**config.mk**
```make
export PLATFORM = ihp-sg13g2
export DESIGN_NAME = mem_arbiter
export DESIGN_NICKNAME = d
export VERILOG_FILES = /design/src/rtl/core_pkg.sv /design/src/rtl/rr_arbiter2.sv /design/src/rtl/mem_arbiter.sv
export SDC_FILE = /design/constraint.sdc
export NUM_CORES = 1
export LEC_CHECK = 0
export BUFFER_PORTS_ARGS = -buffer_cell sg13g2_buf_2
export CAP_MARGIN = 15
export CORE_MARGIN = 20
export CORE_UTILIZATION = 46
export CTS_BUF_LIST = sg13g2_buf_2 sg13g2_buf_4 sg13g2_buf_8
export DETAILED_ROUTE_END_ITERATION = 8
export PLACE_DENSITY = 0.77
export SYNTH_ARGS = -nofsm -noshare
export SYNTH_HDL_FRONTEND = slang
export SYNTH_HIERARCHICAL = 1
export SYNTH_SLANG_ARGS = --single-unit
```
**constraint.sdc**
```tcl
create_clock -name clk_i -period 1.15 [get_ports clk_i]
set_input_delay 0 -clock clk_i [delete_from_list [all_inputs] [get_ports clk_i]]
set_output_delay 0 -clock clk_i [all_outputs]
set_load 0.05 [all_outputs]
```
**src/rtl/core_pkg.sv**
```systemverilog
// Shared definitions for the memory-side blocks: arbiter FSM states,
// memory access size encoding and the default BUSY timeout.
package core_pkg;

    typedef enum logic [1:0] {
        ST_IDLE = 2'd0,
        ST_BUSY = 2'd1,
        ST_DONE = 2'd2
    } state_e;

    // Bit 2 marks an unsigned load; bits 1:0 select byte, half or word.
    typedef enum logic [2:0] {
        SIZE_B  = 3'b000,
        SIZE_H  = 3'b001,
        SIZE_W  = 3'b010,
        SIZE_BU = 3'b100,
        SIZE_HU = 3'b101
    } size_e;

    localparam int unsigned TIMEOUT_DEFAULT = 255;

endpackage

```
**src/rtl/rr_arbiter2.sv**
```systemverilog
// Two-way round-robin arbiter. Bit 0 is fetch and bit 1 is data. The pointer
// moves on every grant so that a tie goes to whoever was not served last.
module rr_arbiter2 (
    input  logic       clk_i,
    input  logic       rst_i,
    input  logic       en_i,
    input  logic [1:0] req_i,
    output logic [1:0] gnt_o
);

    logic prio_data_q;
    logic prio_data_d;

    always_comb begin
        // NOTE: every signal gets a default before any branch; otherwise the
        // paths that skip an assignment infer a latch.
        gnt_o       = 2'b00;
        prio_data_d = prio_data_q;
        if (en_i) begin
            if (req_i[1] && (!req_i[0] || prio_data_q)) begin
                gnt_o = 2'b10;
            end else if (req_i[0]) begin
                gnt_o = 2'b01;
            end
            if (|req_i) begin
                prio_data_d = gnt_o[0];
            end
        end
    end

    // NOTE: sequential state uses non-blocking assignments, so every flop
    // samples its _d value from before the clock edge.
    always_ff @(posedge clk_i) begin
        if (rst_i) begin
            prio_data_q <= 1'b0;
        end else begin
            prio_data_q <= prio_data_d;
        end
    end

endmodule

```
**src/rtl/mem_arbiter.sv**
```systemverilog
// Arbitrates the fetch and data ports onto one memory port. Only one
// transaction is in flight at a time (IDLE -> BUSY -> DONE), and a wait that
// runs too long completes with an error.
module mem_arbiter
    import core_pkg::*;
#(
    parameter int unsigned TIMEOUT = TIMEOUT_DEFAULT
) (
    input  logic        clk_i,
    input  logic        rst_i,
    input  logic        ireq_i,
    input  logic [31:0] iaddr_i,
    output logic        irdy_o,
    output logic [31:0] idata_o,
    input  logic        dreq_i,
    input  logic        dwe_i,
    input  logic [2:0]  dsize_i,
    input  logic [31:0] daddr_i,
    input  logic [31:0] dwd_i,
    output logic        drdy_o,
    output logic [31:0] drdata_o,
    output logic        err_o,
    output logic        mem_req_o,
    output logic        mem_we_o,
    output logic [2:0]  mem_size_o,
    output logic [31:0] mem_addr_o,
    output logic [31:0] mem_wd_o,
    input  logic [31:0] mem_rd_i,
    input  logic        mem_ready_i
);

    state_e      state_q, state_d;
    logic [7:0]  wait_cnt_q, wait_cnt_d;
    logic        gnt_data_q, gnt_data_d;
    logic        mem_req_q, mem_req_d;
    logic        mem_we_q, mem_we_d;
    logic [2:0]  mem_size_q, mem_size_d;
    logic [31:0] mem_addr_q, mem_addr_d;
    logic [31:0] mem_wd_q, mem_wd_d;
    logic        irdy_q, irdy_d;
    logic        drdy_q, drdy_d;
    logic        err_q, err_d;
    logic [31:0] idata_q, idata_d;
    logic [31:0] drdata_q, drdata_d;
    logic [1:0]  gnt;
    logic        timeout_hit;

    rr_arbiter2 u_rr (
        .clk_i (clk_i),
        .rst_i (rst_i),
        .en_i  (state_q == ST_IDLE),
        .req_i ({dreq_i, ireq_i}),
        .gnt_o (gnt)
    );

    // The current BUSY cycle is number wait_cnt_q + 1.
    assign timeout_hit = ({24'd0, wait_cnt_q} + 32'd1) >= TIMEOUT;

    always_comb begin
        state_d    = state_q;
        wait_cnt_d = wait_cnt_q;
        gnt_data_d = gnt_data_q;
        mem_req_d  = mem_req_q;
        mem_we_d   = mem_we_q;
        mem_size_d = mem_size_q;
        mem_addr_d = mem_addr_q;
        mem_wd_d   = mem_wd_q;
        irdy_d     = 1'b0;
        drdy_d     = 1'b0;
        err_d      = 1'b0;
        idata_d    = idata_q;
        drdata_d   = drdata_q;

        case (state_q)
            ST_IDLE: begin
                if (|gnt) begin
                    state_d    = ST_BUSY;
                    wait_cnt_d = 8'd0;
                    mem_req_d  = 1'b1;
                    gnt_data_d = gnt[1];
                    if (gnt[1]) begin
                        mem_we_d   = dwe_i;
                        mem_size_d = dsize_i;
                        mem_addr_d = daddr_i;
                        mem_wd_d   = dwd_i;
                    end else begin
                        mem_we_d   = 1'b0;
                        mem_size_d = SIZE_W;
                        mem_addr_d = iaddr_i;
                        mem_wd_d   = 32'd0;
                    end
                end
            end
            ST_BUSY: begin
                wait_cnt_d = wait_cnt_q + 8'd1;
                if (mem_ready_i || timeout_hit) begin
                    state_d   = ST_DONE;
                    mem_req_d = 1'b0;
                    irdy_d    = !gnt_data_q;
                    drdy_d    = gnt_data_q;
                    err_d     = !mem_ready_i;
                    // Ready wins over a timeout in the same cycle.
                    if (!gnt_data_q) begin
                        idata_d = mem_ready_i ? mem_rd_i : 32'd0;
                    end else if (!mem_ready_i) begin
                        drdata_d = 32'd0;
                    end else if (!mem_we_q) begin
                        drdata_d = mem_rd_i;
                    end
                end
            end
            ST_DONE: state_d = ST_IDLE;
            default: state_d = ST_IDLE;
        endcase
    end

    always_ff @(posedge clk_i) begin
        if (rst_i) begin
            state_q    <= ST_IDLE;
            wait_cnt_q <= 8'd0;
            gnt_data_q <= 1'b0;
            mem_req_q  <= 1'b0;
            mem_we_q   <= 1'b0;
            mem_size_q <= 3'd0;
            mem_addr_q <= 32'd0;
            mem_wd_q   <= 32'd0;
            irdy_q     <= 1'b0;
            drdy_q     <= 1'b0;
            err_q      <= 1'b0;
            idata_q    <= 32'd0;
            drdata_q   <= 32'd0;
        end else begin
            state_q    <= state_d;
            wait_cnt_q <= wait_cnt_d;
            gnt_data_q <= gnt_data_d;
            mem_req_q  <= mem_req_d;
            mem_we_q   <= mem_we_d;
            mem_size_q <= mem_size_d;
            mem_addr_q <= mem_addr_d;
            mem_wd_q   <= mem_wd_d;
            irdy_q     <= irdy_d;
            drdy_q     <= drdy_d;
            err_q      <= err_d;
            idata_q    <= idata_d;
            drdata_q   <= drdata_d;
        end
    end

    assign irdy_o     = irdy_q;
    assign idata_o    = idata_q;
    assign drdy_o     = drdy_q;
    assign drdata_o   = drdata_q;
    assign err_o      = err_q;
    assign mem_req_o  = mem_req_q;
    assign mem_we_o   = mem_we_q;
    assign mem_size_o = mem_size_q;
    assign mem_addr_o = mem_addr_q;
    assign mem_wd_o   = mem_wd_q;

endmodule

```
==> results.md, run 1 <==
- Result of the run: finished, violations left
- Violated checks: max-fanout violations, negative setup slack
- Required time of the critical path: 1.31 ns
- Hold Crit Class: in2reg
- Static leakage: 0.676 µW
- Slowest stage cell on the critical path: dfrbpq_2
- Area of the multi-input gates: 5910 µm²
- Global-route wire length before repair: 62.5 mm
- Largest fanout of any net on the critical path: 8
- Clock period minus worst slack: 1.25 ns
- Die outline area: 45,700 µm²
- Final worst setup slack: -0.105 ns
- CTS clock-pin slew for the worst setup and hold paths: 0.03 ns
- Critical path class: reg2reg
- Clock tree root driver cell: buf_8
- Clock net sink count: 148
- Average vias per placed instance: 5.68
- Height of the chip: 214 µm
- Number of nets still failing antenna checks after routing: 0
- Tightest hold margin: 0.0408 ns
- Arrival time worst endpoint: 1.42 ns
- Sum of routed wire length over all layers: 46.3 mm
- FF+latch area: 7250 µm²
- Pins over their fanout limit: 1
- Detailed placer's ending HPWL: 26.7 mm
- Largest clock skew in the final design: 0.00789 ns
- Buffer levels on the longest clock path: 3
- Portion of the post-synthesis area used by sequential elements: 52.2%
- Area of the core: 29,500 µm²
- Maximum operating frequency: 0.797 GHz
- CP cell instances: nor2_2 -> nand2_2 -> a21oi_2 -> or2_1 -> and2_2 -> buf_8 -> buf_16 -> nor2_1 -> nor3_2
- Number of different library cells in the post-synthesis netlist: 31
- Startpoint Class: flop
- Total global-route track usage: 12.1%
- Remaining global-route overflow: 0
- Metal3 WL: 18.0 mm
- Total count of max-transition violations in the final report: 0
- Number of warnings issued by yosys: 4
- Count of final setup violators: 46
- RSZ-0062 raised after global routing: yes
- Final clock period utilization by the worst path: 109%
- Transition at the pin with the smallest max-transition slack: 0.269 ns
- Endpoint kind of the worst setup timing path: flop
- Number of rows created at floorplan: 45
- Worst-Skew Late Latency: 0.30 ns
- Number of port buffers: 272
- Via count: 8,708
- CTS tree: built
- Diodes inserted: 0
- Clock buffer count from CTS: 49
- Initial antenna violation count: 0
- Final Power: 16,100 µW
- DRT Metal2 WL: 24.0 mm
- Chip width: 214 µm
- Num tapcells: 0
- Post-route DRC violation count: 0
- WP buf/inv: 2
- Number of global-route vias before repair: 8,470
- Library cell occupying the most area in the post-synthesis netlist: dfrbpq_1
- Rel. slew slack: 89.3%
- Power density cells: 720 nW/µm²
- Netlist area before placement: 13,900 µm²
- Iteration count of the initial detailed-routing pass: 4
- Largest net degree at the start of global routing: 17
- Routed WL per cell: 30.2 µm
- Number of H-tree levels: 5
- Post-synthesis cell count: 854
- Final GP Congestion: 0.645
- Growth of design area from synthesis to finish: 60.8%
- Area share of the largest cell type after synthesis: 52.2%
- Dominant delay contributor by cell family on the critical path: simple AND/OR/NAND/NOR gates
- Number of nets in the final layout: 1,659
- Top post-synthesis cells by area: dfrbpq_1, nor3_1, nor2_1
- Yosys reg bits: 148
- Final-report hold violation count: 0
- Fraction of layout cells with a size suffix above 1: 35.4%
- Initial Util: 47.1%
- I/O pin total: 273
- DRT iter0 DRCs: 749
- Wire length on Metal4: 4.32 mm
- Worst vdd ir: 11.4 mV
- Maxcap violations: 0
- Average size of a mapped cell: 16.3 µm²
- Filler Cells Inserted: 1,108
- Largest incremental delay on the critical path: 0.19 ns
[final timing paths]
| kind | start | end | slack (ns) | cells after the start |
|---|---|---|---|---|
| max | state_q[0]$_SDFFE_PP0P_ | mem_addr_o[19]$_SDFFE_PP0P_ | -0.10 | 9 |
| min | iaddr_i[2] | mem_addr_o[2]$_SDFFE_PP0P_ | 0.04 | 4 |
| max reg2reg | state_q[0]$_SDFFE_PP0P_ | mem_addr_o[19]$_SDFFE_PP0P_ | -0.10 | 9 |
| min reg2reg | mem_wd_o[21]$_SDFFE_PP0P_ | mem_wd_o[21]$_SDFFE_PP0P_ | 0.28 | 2 |
[worst reg2reg max path, stage by stage, from the launching register on]
cell	delay [ns]
dfrbpq_2	0.19
nor2_2	0.10
nand2_2	0.07
a21oi_2	0.08
or2_1	0.13
and2_2	0.16
buf_8	0.12
buf_16	0.09
nor2_1	0.05
nor3_2	0.12
[kinds of logic (layout without fill, tap and decap cells)]
family | Yosys count | in the layout | synth area share (%)
other | 2 | 148 | 0.104
AOI/OAI and AO/OA | 121 | 121 | 9.29
buffers and inverters | 146 | 678 | 9.99
and+or+nand+nor | 404 | 404 | 24.1
DFF | 148 | 148 | 52.2
muxes | 32 | 32 | 4.18
xor gates and xnor gates | 1 | 1 | 0.104
[through the flow]
stage | cell area (µm²) | worst slack (ns) | instances | setup TNS [ns] | util (%)
finish | 22300 | -0.105 | 1532 | -1.83 | 75.8
global route | 22300 | -0.146 | 1532 | -6.15 | 75.8
CTS | 21100 | -0.0162 | 1509 | -0.0873 | 71.6
detailed placement | 17700 | -0.0712 | 1318 | -1.52 | 59.9
global placement | 17600 | 0.00391 | 1317 | 0 | 59.9
floorplan | 15100 | -0.117 | 1000 | -6.18 | -
[sequential cells by signal, indices dropped and copies added, names as in the netlist, 2 cells and up]
register / count
wait_cnt_q: 8
drdata_o: 32
mem_addr_o: 32
mem_size_o: 3
state_q: 2
mem_wd_o: 32
idata_o: 32
[where the power goes]
group	internal, µW	switching (µW)	total (µW)
combinational	1430	2010	3450
clock	3150	1750	4890
sequential	7530	207	7730
[layout make-up]
class / count / area share (%)
clock buffer: 49 / 5.17
clock inverter: 12 / 0.292
inverter: 73 / 1.78
multi-input combinational: 558 / 26.4
sequential: 148 / 32.5
tie: 148 / 4.81
timing repair buffer: 544 / 29.0
[cells in the mapped netlist]
cell and n:
nand2_2 1, nand4_1 3, or2_1 2, buf_4 21
a221oi_1 33, nand2_1 74, buf_2 17, nor2b_2 1
nor3_1 130, o21ai_1 73, xor2_1 1, dfrbpq_1 148
a21oi_2 2, and3_1 4, inv_1 73, a21oi_1 12
nand2b_1 2, nor3_2 2, nand3_1 2, nand3b_1 4
nor2_2 1, and4_2 1, nor2b_1 5, nor2_1 136
nand2b_2 1, and2_1 35, tiehi 2, buf_8 17
mux2_1 32, a22oi_1 1, buf_1 18
[repair_timing]
action / CTS / global route
gates resized for setup: 26 / 159
endpoints found under the hold margin: 128 / 3
setup buffers: 5 / 20
pin swaps: 7 / 63
setup endpoints to repair: 71 / 123
hold buffers: 125 / 5
[cell usage in the layout, fill, tap and decap left out, types with 4 or more instances in the layout]
cell type | Yosys | final
mux2_1 | 32 | 32
nor2_1 | 136 | 89
nor2_2 | 1 | 48
buf_16 | 0 | 7
nand2_2 | 1 | 31
buf_1 | 18 | 65
a21oi_2 | 2 | 5
and3_1 | 4 | 4
buf_8 | 17 | 77
dlygate4sd3_1 | 0 | 130
dfrbpq_1 | 148 | 146
buf_2 | 17 | 303
nor2b_1 | 5 | 5
nor3_2 | 2 | 53
a21oi_1 | 12 | 9
buf_4 | 21 | 11
tiehi | 2 | 148
nor3_1 | 130 | 79
inv_1 | 73 | 85
nand3b_1 | 4 | 4
nand2_1 | 74 | 44
o21ai_1 | 73 | 73
a221oi_1 | 33 | 33
and2_1 | 35 | 34
[layer usage]
metal / part of all wire, % / global-route usage (%)
Metal2: 52 / 31.6
Metal3: 39 / 17.5
Metal4: 9.3 / 1.28
Metal5: 0.078 / 0
Note: power is estimated with default switching activity, not from simulation.
==> inputs of run 2 (changes only) <==
- CORE_ASPECT_RATIO: default -> 1.5
==> results.md, run 2 (same netlist as run 1, synthesis figures left out) <==
- Worst-Skew Late Latency: 0.30 ns (about the same)
- Startpoint Class: flop (unchanged)
- Number of nets in the final layout: 1,652 (was 1,659)
- DRT iter0 DRCs: 556 (was 749)
- Logic depth of the worst register-to-register path: 8 (was 9)
- RSZ-0062 raised after global routing: yes (unchanged)
- Global-route wire length before repair: 58.5 mm (was 62.5 mm)
- Startpoint of the tightest hold check path: iaddr_i[21] (was iaddr_i[2])
- I/O pin total: 273 (unchanged)
- Growth of design area from synthesis to finish: 56.3% (was 60.8%)
- Diodes inserted: 0 (unchanged)
- Clock net sink count: 148 (unchanged)
- Critical path class: reg2reg (unchanged)
- Hold Crit Class: in2reg (unchanged)
- Number of nets still failing antenna checks after routing: 0 (unchanged)
- Origin of the critical flop-to-flop path: state_q[1]$_SDFFE_PP0P_ (was state_q[0]$_SDFFE_PP0P_)
- Buffer levels on the longest clock path: 3 (unchanged)
- CTS tree: built (unchanged)
- Clock period minus worst slack: 1.21 ns (was 1.25 ns)
- Endpoint kind of the worst setup timing path: flop (unchanged)
- Arrival time worst endpoint: 1.36 ns (was 1.42 ns)
- Sum of routed wire length over all layers: 41.7 mm (was 46.3 mm)
- Count of final setup violators: 44 (was 46)
- Register-to-register path setup slack: -0.06 ns (was -0.10 ns)
- Finished Layout Cells: 1,525 (was 1,532)
- Worst vdd ir: 8.33 mV (was 11.4 mV)
- Iteration count of the initial detailed-routing pass: 4 (unchanged)
- Final worst setup slack: -0.0619 ns (was -0.105 ns)
- Final clock period utilization by the worst path: 105% (was 109%)
- CTS clock-pin slew for the worst setup and hold paths: 0.03 ns (about the same)
- Sink of the worst hold path: mem_addr_o[21]$_SDFFE_PP0P_ (was mem_addr_o[2]$_SDFFE_PP0P_)
- Via count: 8,326 (was 8,708)
- Most common cell after layout, fill and taps aside: buf_2 (unchanged)
- Transition at the pin with the smallest max-transition slack: 0.268 ns (was 0.269 ns)
- Violated checks: max-fanout violations, negative setup slack (unchanged)
- Die outline area: 46,000 µm² (was 45,700 µm²)
- Power density cells: 725 nW/µm² (was 720 nW/µm²)
- Maxcap violations: 0 (unchanged)
- Initial Util: 47.2% (was 47.1%)
- Largest net degree at the start of global routing: 17 (unchanged)
- Average vias per placed instance: 5.46 (was 5.68)
- Wire length on Metal4: 2.64 mm (was 4.32 mm)
- Num tapcells: 0 (unchanged)
- Final-report hold violation count: 0 (unchanged)
- Number of global-route vias before repair: 8,177 (was 8,470)
- Initial antenna violation count: 0 (unchanged)
- Clock tree root driver cell: buf_8 (unchanged)
- Number of rows created at floorplan: 55 (was 45)
- Rel. slew slack: 89.3% (about the same)
- Detailed placer's ending HPWL: 26.4 mm (was 26.7 mm)
- Final GP Congestion: 0.613 (was 0.645)
- Tightest hold margin: 0.0315 ns (was 0.0408 ns)
- Clock buffer count from CTS: 49 (unchanged)
- Highest signal layer in the routed design: Metal5 (unchanged)
- Fraction of layout cells with a size suffix above 1: 31.3% (was 35.4%)
- Maximum operating frequency: 0.825 GHz (was 0.797 GHz)
- Number of H-tree levels: 5 (unchanged)
- Static leakage: 0.686 µW (was 0.676 µW)
- Chip width: 182 µm (was 214 µm)
- Commonest cells after routing, fill and taps aside: buf_2, tiehi, dfrbpq_1, nor2_1, dlygate4sd3_1 (was buf_2, tiehi, dfrbpq_1, dlygate4sd3_1, nor2_1)
- DRT Metal2 WL: 22.2 mm (was 24.0 mm)
- Post-placement cell count: 1,332 (was 1,318)
- Post-route DRC violation count: 0 (unchanged)
- Height of the chip: 253 µm (was 214 µm)
- Area of the core: 29,400 µm² (was 29,500 µm²)
- Largest clock skew in the final design: 0.00606 ns (was 0.00789 ns)
- Total global-route track usage: 11.1% (was 12.1%)
- Remaining global-route overflow: 0 (unchanged)
- Total count of max-transition violations in the final report: 0 (unchanged)
- Result of the run: finished, violations left (unchanged)
- Required time of the critical path: 1.30 ns (was 1.31 ns)
- Largest fanout of any net on the critical path: 8 (unchanged)
- Pins over their fanout limit: 1 (unchanged)
- Number of port buffers: 272 (unchanged)
- Worst flop-to-flop path endpoint: mem_addr_o[10]$_SDFFE_PP0P_ (was mem_addr_o[19]$_SDFFE_PP0P_)
- Number of cells on the worst hold path: 4 (unchanged)
- Routed WL per cell: 27.3 µm (was 30.2 µm)
- Metal3 WL: 16.8 mm (was 18.0 mm)
-- run 2: area by class of cell --
type,count,area [µm²]
Timing Repair Buffer,537,6110
Clock buffer,49,1160
Inverter,73,397
Tie cell,148,1070
Sequential cell,148,7250
Fill cell,1216,7720
Multi-Input combinational cell,558,5660
Clock inverter,12,65.3
-- run 2: repair_timing --
item	4_1_cts	5_1_grt
setup buffers	3	14
pin swaps	1	21
endpoints found under the setup margin	63	119
hold buffers	117	0
resized for setup	17	98
hold endpoints to repair	118	0
-- run 2: critical path, stage by stage, from the launching register on --
cell and delay (ns):
dfrbpq_2 0.18, nor2_2 0.09, nand2_2 0.07, a21oi_2 0.11, or2_1 0.14, and2_2 0.19, buf_2 0.12, nor2_1 0.04
nor3_1 0.11
-- run 2: worst max path at each step --
stage / from / end / cells past startpoint
floorplan: state_q[0]$_SDFFE_PP0P_ / mem_addr_o[22]$_SDFFE_PP0P_ / 11
detailed placement: state_q[0]$_SDFFE_PP0P_ / mem_addr_o[25]$_SDFFE_PP0P_ / 8
CTS: state_q[0]$_SDFFE_PP0P_ / mem_addr_o[6]$_SDFFE_PP0P_ / 8
global placement: state_q[0]$_SDFFE_PP0P_ / mem_addr_o[12]$_SDFFE_PP0P_ / 8
finish: state_q[1]$_SDFFE_PP0P_ / mem_addr_o[10]$_SDFFE_PP0P_ / 8
global route: state_q[1]$_SDFFE_PP0P_ / mem_addr_o[10]$_SDFFE_PP0P_ / 8
-- run 2: routing by layer --
metal   vias to the layer above  global-route usage (%)
Metal1                     4156                       -
Metal2                     3823                    29.1
Metal3                      341                    16.2
Metal4                        6                   0.463
Metal5                        -                       0
-- run 2: metrics by stage --
stage | cell area [µm²] | worst slack, ns | setup TNS [ns] | total power, µW | utilization (%)
CTS | 21000 | -0.0237 | -0.0810 | 15300 | 71.3
global placement | 17700 | -0.0133 | -0.0187 | 10100 | 60.3
finish | 21700 | -0.0619 | -1.35 | 15700 | 73.8
floorplan | 15100 | -0.117 | -6.18 | 9490 | -
global route | 21700 | -0.116 | -5.26 | 16200 | 73.8
detailed placement | 17700 | -0.104 | -2.12 | 10200 | 60.3
-- run 2: power by group --
group,internal (µW),switching (µW)
sequential,7530,182
clock,3150,1720
combinational,1300,1870
==> inputs of run 3 (changes only) <==
- ABC_AREA: default -> 1
- CAP_MARGIN: 15 -> default
- CORE_UTILIZATION: 46 -> 45
- PLACE_DENSITY: 0.77 -> 0.76
==> results.md, run 3 <==
- Pins over their fanout limit: 1 (unchanged)
- RSZ-0062 raised after global routing: yes (unchanged)
- Metal3 WL: 17.4 mm (was 16.8 mm)
- Clock buffer count from CTS: 49 (unchanged)
- Largest clock skew in the final design: 0.00657 ns (was 0.00606 ns)
- CTS tree: built (unchanged)
- Most numerous cell on the critical path: nor2_2
- Via count: 8,827 (was 8,326)
- Height of the chip: 247 µm (was 253 µm)
- Area share of the largest cell type after synthesis: 56.5% (was 52.2%)
- DRT Metal2 WL: 23.6 mm (was 22.2 mm)
- Area of the multi-input gates: 5200 µm² (was 5660 µm²)
- Critical path class: reg2reg (unchanged)
- Register-to-register path setup slack: -0.34 ns (was -0.06 ns)
- Utilization of the core after routing: 81.3% (was 73.8%)
- Average vias per placed instance: 5.74 (was 5.46)
- Chip width: 178 µm (was 182 µm)
- Number of nets in the final layout: 1,665 (was 1,652)
- Average size of a mapped cell: 15.7 µm² (was 16.3 µm²)
- Commonest cells after routing, fill and taps aside: buf_2, tiehi, dfrbpq_1, nand2_1, dlygate4sd3_1 (was buf_2, tiehi, dfrbpq_1, nor2_1, dlygate4sd3_1)
- Number of rows created at floorplan: 53 (was 55)
- Worst-Skew Late Latency: 0.30 ns (about the same)
- Slowest stage cell on the critical path: dfrbpq_2 (was and2_2)
- Final Power: 16,800 µW (was 15,700 µW)
- Iteration count of the initial detailed-routing pass: 4 (unchanged)
- Filler Cells Inserted: 927 (was 1,216)
- Global-route wire length before repair: 60.5 mm (was 58.5 mm)
- Maximum operating frequency: 0.670 GHz (was 0.825 GHz)
- Number of different library cells in the post-synthesis netlist: 25 (was 31)
- Buffer levels on the longest clock path: 3 (unchanged)
- Transition at the pin with the smallest max-transition slack: 0.223 ns (was 0.268 ns)
- Static leakage: 0.577 µW (was 0.686 µW)
- Total count of max-transition violations in the final report: 0 (unchanged)
- Violated checks: max-fanout violations, negative setup slack (unchanged)
- Worst vdd ir: 14.3 mV (was 8.33 mV)
- Rel. slew slack: 91.1% (was 89.3%)
- Power density cells: 750 nW/µm² (was 725 nW/µm²)
- Routed WL per cell: 30.1 µm (was 27.3 µm)
- Number of H-tree levels: 5 (unchanged)
- Most frequent cell after synthesis: dfrbpq_1 (unchanged)
- Largest net degree at the start of global routing: 17 (unchanged)
- Initial antenna violation count: 0 (unchanged)
- Post-synthesis cell count: 819 (was 854)
- Hold Crit Class: in2reg (unchanged)
- Largest incremental delay on the critical path: 0.19 ns (about the same)
- Maxcap violations: 0 (unchanged)
- FF+latch area: 7260 µm² (was 7250 µm²)
- Growth of design area from synthesis to finish: 74.3% (was 56.3%)
- Diodes inserted: 0 (unchanged)
- Yosys reg bits: 148 (unchanged)
- Remaining global-route overflow: 0 (unchanged)
- Die outline area: 43,900 µm² (was 46,000 µm²)
- Detailed placer's ending HPWL: 26.4 mm (about the same)
- Number of nets still failing antenna checks after routing: 0 (unchanged)
- Final worst setup slack: -0.343 ns (was -0.0619 ns)
- Clock net sink count: 148 (unchanged)
- Final clock period utilization by the worst path: 130% (was 105%)
- Origin of the critical flop-to-flop path: state_q[1]$_SDFFE_PP0P_ (unchanged)
- DRT iter0 DRCs: 805 (was 556)
- Endpoint kind of the worst setup timing path: flop (unchanged)
- Area of the core: 27,500 µm² (was 29,400 µm²)
- Top cells by count, synth: dfrbpq_1, nand2_1, nor2_1 (was dfrbpq_1, nor2_1, nor3_1)
- Num tapcells: 0 (unchanged)
- Critical Path Source: state_q[1]$_SDFFE_PP0P_ (unchanged)
- Final GP Congestion: 0.613 (about the same)
- Portion of the post-synthesis area used by sequential elements: 56.5% (was 52.2%)
- Wire length on Metal4: 5.29 mm (was 2.64 mm)
- Number of warnings issued by yosys: 4 (unchanged)
- I/O pin total: 273 (unchanged)
- Required time of the critical path: 1.30 ns (about the same)
- Largest fanout of any net on the critical path: 7 (was 8)
- Sum of routed wire length over all layers: 46.3 mm (was 41.7 mm)
- Fraction of layout cells with a size suffix above 1: 37.1% (was 31.3%)
- Number of global-route vias before repair: 8,339 (was 8,177)
- Post-route DRC violation count: 0 (unchanged)
- Most common cell after layout, fill and taps aside: buf_2 (unchanged)
- Final-report hold violation count: 0 (unchanged)
- Startpoint of the tightest hold check path: mem_rd_i[22] (was iaddr_i[21])
- Result of the run: finished, violations left (unchanged)
- CP cell instances: nor2_2 -> buf_2 -> and3_2 -> nor2_2 -> a21oi_2 -> inv_2 -> nor2_2 -> buf_8 -> buf_16 -> buf_8 -> o21ai_1 -> a21oi_1 (was nor2_2 -> nand2_2 -> a21oi_2 -> or2_1 -> and2_2 -> buf_2 -> nor2_1 -> nor3_1)
- CTS clock-pin slew for the worst setup and hold paths: 0.03 ns (about the same)
- Startpoint Class: flop (unchanged)
- Count of final setup violators: 143 (was 44)
- Netlist area before placement: 12,800 µm² (was 13,900 µm²)
- Clock tree root driver cell: buf_8 (unchanged)
- Total global-route track usage: 12.2% (was 11.1%)
- Number of port buffers: 272 (unchanged)
- Clock period minus worst slack: 1.49 ns (was 1.21 ns)
- Library cell occupying the most area in the post-synthesis netlist: dfrbpq_1 (unchanged)
- Initial Util: 46.6% (was 47.2%)
- Primary flip-flop cell chosen by synthesis mapping: dfrbpq_1 (unchanged)
- Top post-synthesis cells by area: dfrbpq_1, nand2_1, nor2_1 (was dfrbpq_1, nor3_1, nor2_1)
- Arrival time worst endpoint: 1.65 ns (was 1.36 ns)
## run 3: logic make-up (layout without fill, tap and decap cells)
kind of cell	count (synthesis)	in the layout	synth area share (%)
other	2	148	0.113
DFF	148	148	56.5
and+or+nand+nor	409	409	26.0
xor gates and xnor gates	2	2	0.226
buffers and inverters	112	685	6.61
AOI/OAI and AO/OA	146	146	10.5
## run 3: where the power goes
group | internal (µW) | switching [µW] | total [µW]
Clock | 3150 | 1740 | 4890
Sequential | 7590 | 216 | 7810
Combinational | 1850 | 2230 | 4070
Total | 12600 | 4180 | 16800
## run 3: worst paths after layout
path,endpoint,cells past startpoint
worst min-delay path,drdata_o[22]$_SDFFE_PP0P_,5
worst min register to register,mem_size_o[2]$_SDFFE_PP0P_,2
worst max register to register,mem_addr_o[22]$_SDFFE_PP0P_,12
worst max-delay path,mem_addr_o[22]$_SDFFE_PP0P_,12
## run 3: what timing repair did
action / 4_1_cts / 5_1_grt
gates resized for setup: 40 / 176
pin swaps: 16 / 39
hold endpoints to repair: 77 / 0
setup buffers: 23 / 33
setup endpoints to repair: 144 / 145
hold buffers: 105 / 0
## run 3: per-layer routing
layer	global-route usage, %	up-vias	part of all wire (%)
Metal5	0	-	0.054
Metal1	-	4098	-
Metal2	32.6	4097	51
Metal3	17.0	628	38
Metal4	1.09	4	11
## run 3: final cells by class
type / count / area share, %
inverters: 47 / 1.28
flip-flops and latches: 148 / 32.5
clock buffers: 49 / 5.17
tie cells: 148 / 4.81
clock inverters: 12 / 0.292
repair buffers: 577 / 32.7
multi-input cells: 557 / 23.3
## run 3: stage by stage
step | TNS, ns | instance area (µm²) | hold slack [ns] | cells | worst slack [ns]
2_1_floorplan | -22.79 | 14000 | 0.110 | 965 | -0.212
3_3_place_gp | -21.71 | 17500 | 0.168 | 1322 | -0.223
3_5_place_dp | -27.91 | 17500 | 0.169 | 1324 | -0.283
4_1_cts | -15.35 | 20800 | 0.00950 | 1512 | -0.193
5_1_grt | -43.11 | 22400 | 0.0110 | 1538 | -0.410
6_report | -30.19 | 22400 | 0.0280 | 1538 | -0.343
## run 3: critical path, delay by kind of cell (launching register included)
| family | cells | cell delay, ns |
|---|---|---|
| and+or+nand+nor | 4 | 0.37 |
| buffers and inverters | 5 | 0.44 |
| AOI/OAI and AO/OA | 3 | 0.33 |
| DFF | 1 | 0.19 |
